<file path="src/rtl/manchester_xmit.sv">
// manchester_xmit
//   Byte serializer that Manchester-encodes each accepted byte LSB-first onto
//   txd. A holding register plus the shift register let back-to-back bytes
//   go out with no idle gap on the line.
//
//   Encoding: bit 0 -> first half 1, second half 0
//             bit 1 -> first half 0, second half 1
//
//   Optional feature macro: MX_EOF_EN
//     defined   : after the final byte, txd is held high with txen=1 for
//                 EOF_BITS bit times before the line goes idle.
//     undefined : no EOF hold; txen drops the cycle after the last half-bit.
//
//   Ports
//     clk    in   system clock
//     rst    in   synchronous, active-high reset
//     data   in   [7:0] byte to send, sampled when valid && rdy
//     valid  in   upstream byte valid
//     rdy    out  holding register empty (byte accepted this cycle if valid)
//     txd    out  registered Manchester line output (idles high)
//     txen   out  registered transmitter enable
//     busy   out  FSM not idle, or holding register full
module manchester_xmit #(
   parameter int CLKS_PER_HALFBIT = 50,
   parameter int EOF_BITS         = 2
) (
   input  logic       clk,
   input  logic       rst,
   input  logic [7:0] data,
   input  logic       valid,
   output logic       rdy,
   output logic       txd,
   output logic       txen,
   output logic       busy
);

   localparam int HCW = $clog2(CLKS_PER_HALFBIT);
   localparam logic [HCW-1:0] HC_LAST = HCW'(CLKS_PER_HALFBIT - 1);

`ifdef MX_EOF_EN
   localparam int EOF_CYCLES = EOF_BITS * 2 * CLKS_PER_HALFBIT;
   localparam int ECW = $clog2(EOF_CYCLES + 1);
   localparam logic [ECW-1:0] EOF_LAST = ECW'(EOF_CYCLES - 1);

   typedef enum logic [1:0] {ST_IDLE, ST_SEND, ST_EOF} state_t;
`else
   typedef enum logic {ST_IDLE, ST_SEND} state_t;
`endif

   state_t           state_q;
   logic [7:0]       hold_q;
   logic             hold_full_q;
   logic             hold_full_d;
   logic [7:0]       shift_q;
   logic [HCW-1:0]   hcnt_q;
   logic [2:0]       bit_q;
   logic             half_q;
   logic             txd_q;
   logic             txen_q;
`ifdef MX_EOF_EN
   logic [ECW-1:0]   eof_cnt_q;
`endif

   logic accept;
   logic half_end;
   logic byte_end;
   logic load;

   always_comb begin
      accept   = valid && !hold_full_q;
      half_end = (hcnt_q == HC_LAST);
      byte_end = (state_q == ST_SEND) && half_end && half_q && (bit_q == 3'd7);
      // Hold drains into the shift register either from idle or exactly at
      // the last clock of the current byte, which keeps the line gap-free.
      load     = hold_full_q && ((state_q == ST_IDLE) || byte_end);

      hold_full_d = hold_full_q;
      if (load)   hold_full_d = 1'b0;
      if (accept) hold_full_d = 1'b1;
   end

   always_ff @(posedge clk) begin
      if (rst) begin
         state_q     <= ST_IDLE;
         hold_q      <= '0;
         hold_full_q <= 1'b0;
         shift_q     <= '0;
         hcnt_q      <= '0;
         bit_q       <= '0;
         half_q      <= 1'b0;
         txd_q       <= 1'b1;
         txen_q      <= 1'b0;
`ifdef MX_EOF_EN
         eof_cnt_q   <= '0;
`endif
      end else begin
         hold_full_q <= hold_full_d;
         if (accept) hold_q <= data;

         case (state_q)
            ST_IDLE: begin
               txd_q  <= 1'b1;
               txen_q <= 1'b0;
               if (hold_full_q) begin
                  shift_q <= hold_q;
                  state_q <= ST_SEND;
                  hcnt_q  <= '0;
                  bit_q   <= '0;
                  half_q  <= 1'b0;
               end
            end

            ST_SEND: begin
               // txd lags the counters by one clock: it shows the half-bit
               // the counters were pointing at during the previous cycle.
               txd_q  <= shift_q[bit_q] ^ ~half_q;
               txen_q <= 1'b1;
               if (half_end) begin
                  hcnt_q <= '0;
                  half_q <= ~half_q;
                  // bit index wraps 7 -> 0, ready for a following byte
                  if (half_q) bit_q <= bit_q + 3'd1;
                  if (byte_end) begin
                     if (hold_full_q) begin
                        shift_q <= hold_q;
                     end else begin
`ifdef MX_EOF_EN
                        state_q   <= ST_EOF;
                        eof_cnt_q <= '0;
`else
                        state_q   <= ST_IDLE;
`endif
                     end
                  end
               end else begin
                  hcnt_q <= hcnt_q + 1'b1;
               end
            end

`ifdef MX_EOF_EN
            ST_EOF: begin
               txd_q  <= 1'b1;
               txen_q <= 1'b1;
               if (eof_cnt_q == EOF_LAST) begin
                  state_q   <= ST_IDLE;
                  eof_cnt_q <= '0;
               end else begin
                  eof_cnt_q <= eof_cnt_q + 1'b1;
               end
            end

            default: state_q <= ST_IDLE;
`endif
         endcase
      end
   end

   assign rdy  = ~hold_full_q;
   assign txd  = txd_q;
   assign txen = txen_q;
   assign busy = (state_q != ST_IDLE) || hold_full_q;

endmodule
</file>
<file path="config.mk">
export PLATFORM = asap7
export DESIGN_NAME = manchester_xmit
export DESIGN_NICKNAME = d
export VERILOG_FILES = /design/src/rtl/manchester_xmit.sv
export SDC_FILE = /design/constraint.sdc
export NUM_CORES = 1
export LEC_CHECK = 0
export BUFFER_PORTS_ARGS = -buffer_cell BUFx4_ASAP7_75t_R
export CAP_MARGIN = 20
export CORE_UTILIZATION = 45
export CORNER = WC
export CTS_BUF_LIST = BUFx8_ASAP7_75t_R
export DETAILED_ROUTE_END_ITERATION = 10
export PLACE_DENSITY = 0.77
export SLEW_MARGIN = 10
export SYNTH_ARGS = -nofsm -noshare
export SYNTH_HDL_FRONTEND = slang
export SYNTH_SLANG_ARGS = --single-unit
</file>
<file path="constraint.sdc">
# times in ps, capacitances in fF
create_clock -name clk -period 470 [get_ports clk]
set_input_delay 94 -clock clk [delete_from_list [all_inputs] [get_ports clk]]
set_output_delay 94 -clock clk [all_outputs]
set_load 0.5 [all_outputs]
</file>
**Word-level counts from Yosys, hierarchy flattened**

Index checks and enable logic that the tools add are counted.

- Bits in registers: 30
- Output and inout port bits: 4
- Word-level logic and storage cells: 58
- Bits of input ports: 11

- $add $sub $neg: 2
- Reduce and logical (&&, ||, !) cells: 12
- Magnitude comparators: 1
- Muxes and demuxes: 24
- Equal/unequal tests: 6
- Bitwise operators: 4

Operators by type and width:

| cell | number |
|---|---|
| $mux W8 | 3 |
| $pmux W8 S2 | 1 |
| $mux W6 | 2 |
| $pmux W6 S2 | 1 |
| $mux W3 | 3 |
| $mux W1 | 8 |
| $pmux W1 S2 | 4 |
| $add A6 B1 Y6 const B | 1 |
| $eq A6 B6 Y1 const B | 1 |
| $ne A2 B1 Y1 const B | 3 |
| $pmux W3 S2 | 1 |
| $logic_and A1 B1 Y1 | 5 |
| $lt A3 B4 Y1 const B | 1 |
| $reduce_and A2 Y1 | 2 |
| $add A3 B1 Y3 const B | 1 |
| $bmux W1 S3 | 1 |
| $eq A3 B3 Y1 const B | 1 |
| $not A1 Y1 | 3 |
| $reduce_and A3 Y1 | 1 |
| $logic_or A1 B1 Y1 | 2 |
| $ne A2 B2 Y1 const B | 1 |
| $reduce_bool A2 Y1 | 1 |
| $logic_not A1 Y1 | 1 |
| $xor A1 B1 Y1 | 1 |

**Depth between registers and ports, before layout**

Gate-level depths: netlist of the first run.

- Depth in word-level cells: 8
- Gate-level depth with buffers: 6
- Mapped depth without buffers: 5

**Worst setup path after synthesis of the first run**

Ideal clock, no wire load.

- Kind: reg-to-reg
- Start: reg hcnt_q[0]
- End: reg hold_full_q
- Data arrival time: 445.4 ps
- Stages on the path, launching flop included: 7
- Clock period less this slack: 453.4 ps
- Buffers on the path: 1
- Setup time: 7.9 ps
- Setup slack: 16.6 ps
- Required time: 462.1 ps
- Path through: DFFHQNx1 > OR2x2 > OR5x1 > OAI21x1 > NAND2x2 > OA211x2 > BUFx6f

- Word-level cells in the longest chain between the ends: 7

Ends and longest elaborated chain:

| element | line | text |
|---|---|---|
| from (decl) | 55 | `logic [HCW-1:0] hcnt_q;` |
| from (signal assigned) | 136 | `hcnt_q <= hcnt_q + 1'b1;` |
| $eq A6 B6 Y1 | 71 | `half_end = (hcnt_q == HC_LAST);` |
| $logic_and A1 B1 Y1 (3 in a row) | 72 | `byte_end = (state_q == ST_SEND) && half_end && half_q && (bit_q == 3'd7);` |
| $logic_or A1 B1 Y1 | 75 | `load = hold_full_q && ((state_q == ST_IDLE) \|\| byte_end);` |
| $logic_and A1 B1 Y1 | 75 |  |
| $reduce_bool A2 Y1 (no source line) | -- |  |
| to (signal assigned) | 97 | `hold_full_q <= hold_full_d;` |
| to (decl) | 52 | `logic hold_full_q;` |

No other way between the ends.
A chain may end at the register's enable or synchronous reset.

**Final worst setup path of the first run**

- Start: reg hcnt_q[5]
- End: reg hold_full_q

Same word-level chain as after synthesis.

==> results of run 1 <==
per-stage QoR:
step                      power (uW)  cells  area (sq um)
final                            136    234          24.6
after global routing             139    234          24.6
after CTS                        136    234          24.6
after detailed placement        84.4    228          23.6
after global placement          84.1    228          23.6
after floorplan                 82.1    177          21.7
Yosys cell counts:
| library cell | count |
|---|---|
| DFFHQNx1 | 30 |
| INVx1 | 25 |
| OR4x1 | 6 |
| OA33x2 | 1 |
| AO32x1 | 2 |
| NOR2x1 | 15 |
| AND2x2 | 3 |
| BUFx2 | 17 |
| OA21x2 | 6 |
| OR3x1 | 4 |
| AND4x1 | 8 |
| BUFx6f | 1 |
| OR5x1 | 1 |
| OAI21x1 | 4 |
| AND3x1 | 3 |
| AOI21x1 | 3 |
| OR2x2 | 2 |
| OAI22x1 | 1 |
| NAND2x2 | 1 |
| AO21x1 | 10 |
| AOI211x1 | 1 |
| OA211x2 | 14 |
| NAND3x1 | 1 |
| NOR3x1 | 1 |
| NAND2x1 | 17 |
worst max-delay path: stages, from the launching register on:
cell      delay [ps]
DFFHQNx1          94
OR2x2             44
OR5x1             94
OAI21x1           75
NAND2x2           45
OA211x2           70
power groups by stage:
stage          clock [uW]  sequential, uW  combinational [uW]
2_1_floorplan           0            67.3                14.8
3_3_place_gp            0            67.5                16.5
3_5_place_dp            0            67.5                16.9
4_1_cts              53.3            65.8                16.9
5_1_grt              55.6            65.9                17.8
6_report             53.1            65.8                16.8
sequential cells by signal, summed over array words and instances, names as in the netlist:
name / flops
state_q: 1
hold_full_q: 1
txd: 1
half_q: 1
hold_q: 8
txen: 1
bit_q: 3
shift_q: 8
hcnt_q: 6
worst max-delay path by stage:
stage / endpoint / slack, ps / depth (start not counted)
final: hold_full_q / 42 / 5
after global routing: hold_full_q / 23 / 5
after floorplan: hold_full_q / 17 / 6
after CTS: hold_full_q / 41 / 5
after detailed placement: hold_full_q / 41 / 5
after global placement: hold_full_q / 50 / 5
per-layer routing:
metal | GRT usage | wire length, um | vias up
M1 | - | - | 606
M2 | 0.117 | 139 | 780
M3 | 0.117 | 167 | 43
M4 | 0.0352 | 23 | 10
M5 | 0.0176 | 9 | 0
M6 | 0 | 0 | 0
M7 | 0 | 0 | -
area by class of cell:
| cell class | instances | share of cell area |
|---|---|---|
| clock buffer | 6 | 0.0426 |
| sequential | 30 | 0.355 |
| timing repair buffer | 19 | 0.0728 |
| multi-input combinational | 104 | 0.426 |
| inverter | 25 | 0.0444 |
| tap | 50 | 0.0592 |
kinds of logic after synthesis:
family | after synthesis | share of synthesized area
simple gates | 62 | 0.270
buf+inv | 43 | 0.114
compound gates | 42 | 0.213
flops | 30 | 0.403
==> impl_metrics.csv, run 1 <==
group,metric,value,unit
critical_path,worstSetupPathType,"flop to flop",
power,power_switching,30.3,uW
floorplanning,start_util,0.466,
drt,routedWlPerCell,1.45,um
clock_tree,htreeDepth,2,
floorplanning,die_w,8.95,um
critical_path,worst_ep_required_time,531,ps
synth,synth_cells,177,
sta,setup_viol,0,
power,internal_power,105,uW
global_route,grtUsageTotal,0.0588,
floorplanning,chipHeight,8.95,um
layout,final_core_util,0.528,
sta,rsz0062_at_grt,"false",
min_path,whs_path_depth,2,
layout,layout.cells.most_common_list,"DFFHQNx1 (30), INVx1 (25), NAND2x1 (17)",
global_route,grt_start_max_net_pins,21,
run_status,outcome,"finished, final reports clean",
synth,ys_ff_latch,30,
clock_tree,clock_latency,65,ps
power,pwr-share-clk,0.391,
critical_path,timing.rr.start,"hcnt_q[5]",
sta,period_share,0.911,
floorplanning,num_rows,25,
critical_path,worstPathMaxFanout,10,
synth,syn_area_per_cell,0.123,sq um
clock_tree,cts_setup_buffers,0,
drt,drcViolationCount,0,
layout,antenna_cells,0,
floorplanning,dieArea,80.1,sq um
critical_path,crit_start,"hcnt_q[5]",
synth,synthesis.nets,188,
critical_path,endpoint_kind,"flop",
clock_tree,cts_max_path_buffers,2,
clock_tree,ctsHoldBuffers,0,
power,p_sw_frac,0.223,
layout,multi_input_area,10.5,sq um
sta,finalCriticalPeriod,428,ps
power,vdd_drop_max,1.56,mV
drt,drt-total-wl,340,um
global_route,grt_pass1_vias,1437,
synth,ys_seq_area_frac,0.403,
synth,synth_top_area_share,0.403,
power,power-per-cell-area,5510,nW/um^2
global_route,grt_first_pass_wirelength,592,um
place,place_ws,41.0,ps
critical_path,rrSetupSlack,42,ps
place,gp_congestion,0.504,
sta,finalMaxSlewViolations,0,
layout,final_common_cell,"DFFHQNx1",
min_path,hold_path_class,"primary input to flop",
drt,dr.pass1.iters,2,
clock_tree,path_clk_slew,19,ps
synth,synthTopCellsByArea,"DFFHQNx1 (40%), OA211x2 (7.5%), NAND2x1 (6.8%), NOR2x1 (6.0%), BUFx2 (5.7%)",
sta,fin_tns_setup,0,ps
global_route,grt_overflow,0,
clock_tree,ctsResizeCount,0,
clock_tree,cts_tree,"done",
place,io_buffers,14,
clock_tree,cts-buffers-inserted,5,
sta,slew_headroom,0.365,
power,p_seq_frac,0.485,
floorplanning,design.core.area,46.7,sq um
drt,via_count,1439,
clock_tree,cts-root-buf,"BUFx8",
place,hpwlAfterDp,252,um
synth,yosysTopAreaCell,"DFFHQNx1",
layout,drive_above_1_share,0.283,
synth,netlist_area,21.7,sq um
drt,drt_iter0_drc,30,
synth,ys_types,25,
sta,hold_violations,0,
power,combPwrFrac,0.124,
power,p_leak,0.295,uW
sta,worstMarginPinSlew,203,ps
critical_path,arrival,489,ps
critical_path,start_kind,"flop",
min_path,whs_endpoint,"half_q",
critical_path,r2r_end,"hold_full_q",
min_path,min_from,"rst",
drt,vias_per_cell,6.15,
critical_path,r2r_cells,5,
layout,regArea,8.75,sq um
layout,nFillCells,246,
synth,synth_warnings,1,
floorplanning,pin_count,15,
layout,syn2layout_area_growth,13.4,%
clock_tree,clock_sinks,30,
sta,setup_slack,42.0,ps
sta,holdWs,60.1,ps
layout,nNetsFinal,196,
job,max-cap-violations,0,
sta,worst_clock_skew,2.59,ps
drt,detail-route-antenna-nets,0,
sta,max_freq,2340,MHz
(Power assumes the default switching activity.)
==> run 2, diff against run 1 <==
--- a/config.mk
+++ b/config.mk
@@ -5,13 +5,14 @@
 export SDC_FILE = /design/constraint.sdc
 export NUM_CORES = 1
 export LEC_CHECK = 0
+export ABC_AREA = 1
 export BUFFER_PORTS_ARGS = -buffer_cell BUFx4_ASAP7_75t_R
 export CAP_MARGIN = 20
 export CORE_UTILIZATION = 45
 export CORNER = WC
 export CTS_BUF_LIST = BUFx8_ASAP7_75t_R
 export DETAILED_ROUTE_END_ITERATION = 10
-export PLACE_DENSITY = 0.77
+export PLACE_DENSITY = 0.76
 export SLEW_MARGIN = 10
 export SYNTH_ARGS = -nofsm -noshare
 export SYNTH_HDL_FRONTEND = slang
==> run 2 against run 1 <==
Effect of this change: cell area grew 20%; non-clock buffer count shrank 1; worst hold slack gained 22 ps; synthesized cell count grew 19%; count of clock-buffer cells in the layout grew 2; clock skew shrank 0.12 ps; critical path type is now flop to output port; critical endpoint is now busy.
==> impl_metrics.csv, run 2 <==
group,metric,value,unit
layout,syn2layout_area_growth,11.3,%
clock_tree,cts-buffers-inserted,5,
place,gp_congestion,0.503,
drt,drt_iter0_drc,34,
synth,synth_warnings,1,
layout,final_common_cell,"DFFHQNx1",
sta,finalCriticalPeriod,408,ps
critical_path,worstPathMaxFanout,8,
drt,drcViolationCount,0,
synth,ys_seq_area_frac,0.328,
clock_tree,cts_max_path_buffers,2,
synth,synth_top_area_share,0.328,
layout,drive_above_1_share,0.247,
synth,synth_cells,210,
job,max-cap-violations,0,
critical_path,arrival,314,ps
floorplanning,design.core.area,57.6,sq um
clock_tree,cts_setup_buffers,0,
layout,nFillCells,310,
floorplanning,dieArea,94.0,sq um
sta,setup_viol,0,
clock_tree,ctsResizeCount,0,
clock_tree,ctsHoldBuffers,0,
global_route,grt_start_max_net_pins,20,
floorplanning,pin_count,15,
floorplanning,num_rows,28,
power,p_leak,0.338,uW
floorplanning,chipHeight,9.69,um
sta,worstMarginPinSlew,150,ps
global_route,grt_first_pass_wirelength,694,um
drt,dr.pass1.iters,2,
layout,layout.cells.most_common_list,"DFFHQNx1 (30), INVx1 (26), OAI21x1 (23)",
synth,ys_ff_latch,30,
critical_path,endpoint_kind,"output port",
drt,routedWlPerCell,1.38,um
synth,netlist_area,26.6,sq um
critical_path,worst_ep_required_time,376,ps
global_route,grt_overflow,0,
layout,nNetsFinal,229,
clock_tree,cts-root-buf,"BUFx8",
synth,synth_flop_cell,"DFFHQNx1",
drt,via_count,1607,
clock_tree,path_clk_slew,20,ps
clock_tree,clock_sinks,30,
layout,multi_input_area,14.4,sq um
clock_tree,htreeDepth,2,
power,vdd_drop_max,1.60,mV
critical_path,start_kind,"flop",
synth,synthesis.nets,221,
sta,period_share,0.868,
synth,ys_types,28,
sta,worst_clock_skew,2.47,ps
layout,reg.largest.list,"hold_q x8, shift_q x8, hcnt_q x6",
synth,yosysMostFrequentCell,"DFFHQNx1",
critical_path,worstSetupPathType,"flop to output port",
sta,max_freq,2450,MHz
min_path,hold_path_class,"primary input to flop",
sta,hold_violations,0,
place,io_buffers,14,
synth,syn_area_per_cell,0.127,sq um
clock_tree,cts_tree,"done",
layout,antenna_cells,0,
sta,finalMaxSlewViolations,0,
place,hpwlAfterDp,294,um
drt,vias_per_cell,5.84,
power,power-per-cell-area,5190,nW/um^2
synth,ys_top_cells_by_count,"DFFHQNx1 (30), INVx1 (26), OAI21x1 (23)",
synth,synthTopCellsByArea,"DFFHQNx1 (33%), OAI21x1 (10%), AOI21x1 (9.2%), NAND3x1 (7.8%), NOR2x1 (6.6%)",
drt,drt-total-wl,379,um
run_status,outcome,"finished, final reports clean",
sta,rsz0062_at_grt,"false",
floorplanning,start_util,0.463,
synth,yosysTopAreaCell,"DFFHQNx1",
global_route,grtUsageTotal,0.0557,
clock_tree,clock_latency,65,ps
synth,synthArstFlopShare,0,
floorplanning,die_w,9.69,um
layout,regArea,8.75,sq um
sta,fin_tns_setup,0,ps
global_route,grt_pass1_vias,1545,
sta,slew_headroom,0.532,
layout,final_core_util,0.515,
drt,detail-route-antenna-nets,0,
## run 2: metrics by stage
stage | cell area [sq um] | total power, uW | std cells | hold slack [ps] | setup slack (ps)
floorplan | 26.6 | 87.6 | 210 | 81.5 | 132
global placement | 28.2 | 89.4 | 267 | 85.8 | 109
detailed placement | 28.2 | 89.6 | 267 | 85.5 | 106
CTS | 29.6 | 154 | 275 | 82.2 | 60.0
global route | 29.6 | 158 | 275 | 83.8 | 51.4
finish | 29.6 | 154 | 275 | 82.0 | 62.0
## run 2: final timing paths
kind | start | to | slack (ps) | cells past startpoint
setup / recovery | state_q | busy | 62 | 3
hold / removal | rst | bit_q[1] | 82 | 2
setup reg to reg | hcnt_q[0] | shift_q[7] | 105 | 6
hold reg to reg | hcnt_q[5] | hcnt_q[5] | 87 | 1
## run 2: logic make-up (layout without fill, tap and decap cells)
kind of cell           Yosys count  after routing  share of synthesized area
AND/OR/NAND/NOR                 65             65                      0.269
flip-flops                      30             30                      0.328
buffers and inverters           52             61                      0.130
AO/OA/AOI/OAI                   63             63                      0.273
## run 2: critical path: stages (launching register included)
cell,delay [ps]
DFFHQNx1,132
AND2x4,61
INVx2,16
BUFx4,39
## run 2: metal layers
| layer | vias up | global-route usage | wire length [um] |
|---|---|---|---|
| M1 | 689 | - | - |
| M3 | 55 | 0.103 | 181 |
| M5 | 0 | 0.0229 | 12 |
| M4 | 10 | 0.0202 | 24 |
| M6 | 0 | 0 | 0 |
| M2 | 853 | 0.126 | 161 |
| M7 | - | 0 | 0 |
## run 2: cell type report
cell class	count	share of cell area
repair buffers	18	0.0580
multi-input cells	128	0.486
inverters	35	0.0580
flip-flops and latches	30	0.295
well taps	56	0.0551
clock buffers	8	0.0472
## run 2: power by group
group	switching [uW]	internal (uW)
logic	12.8	8.56
clock network	21.2	44.9
registers	2.71	63.3
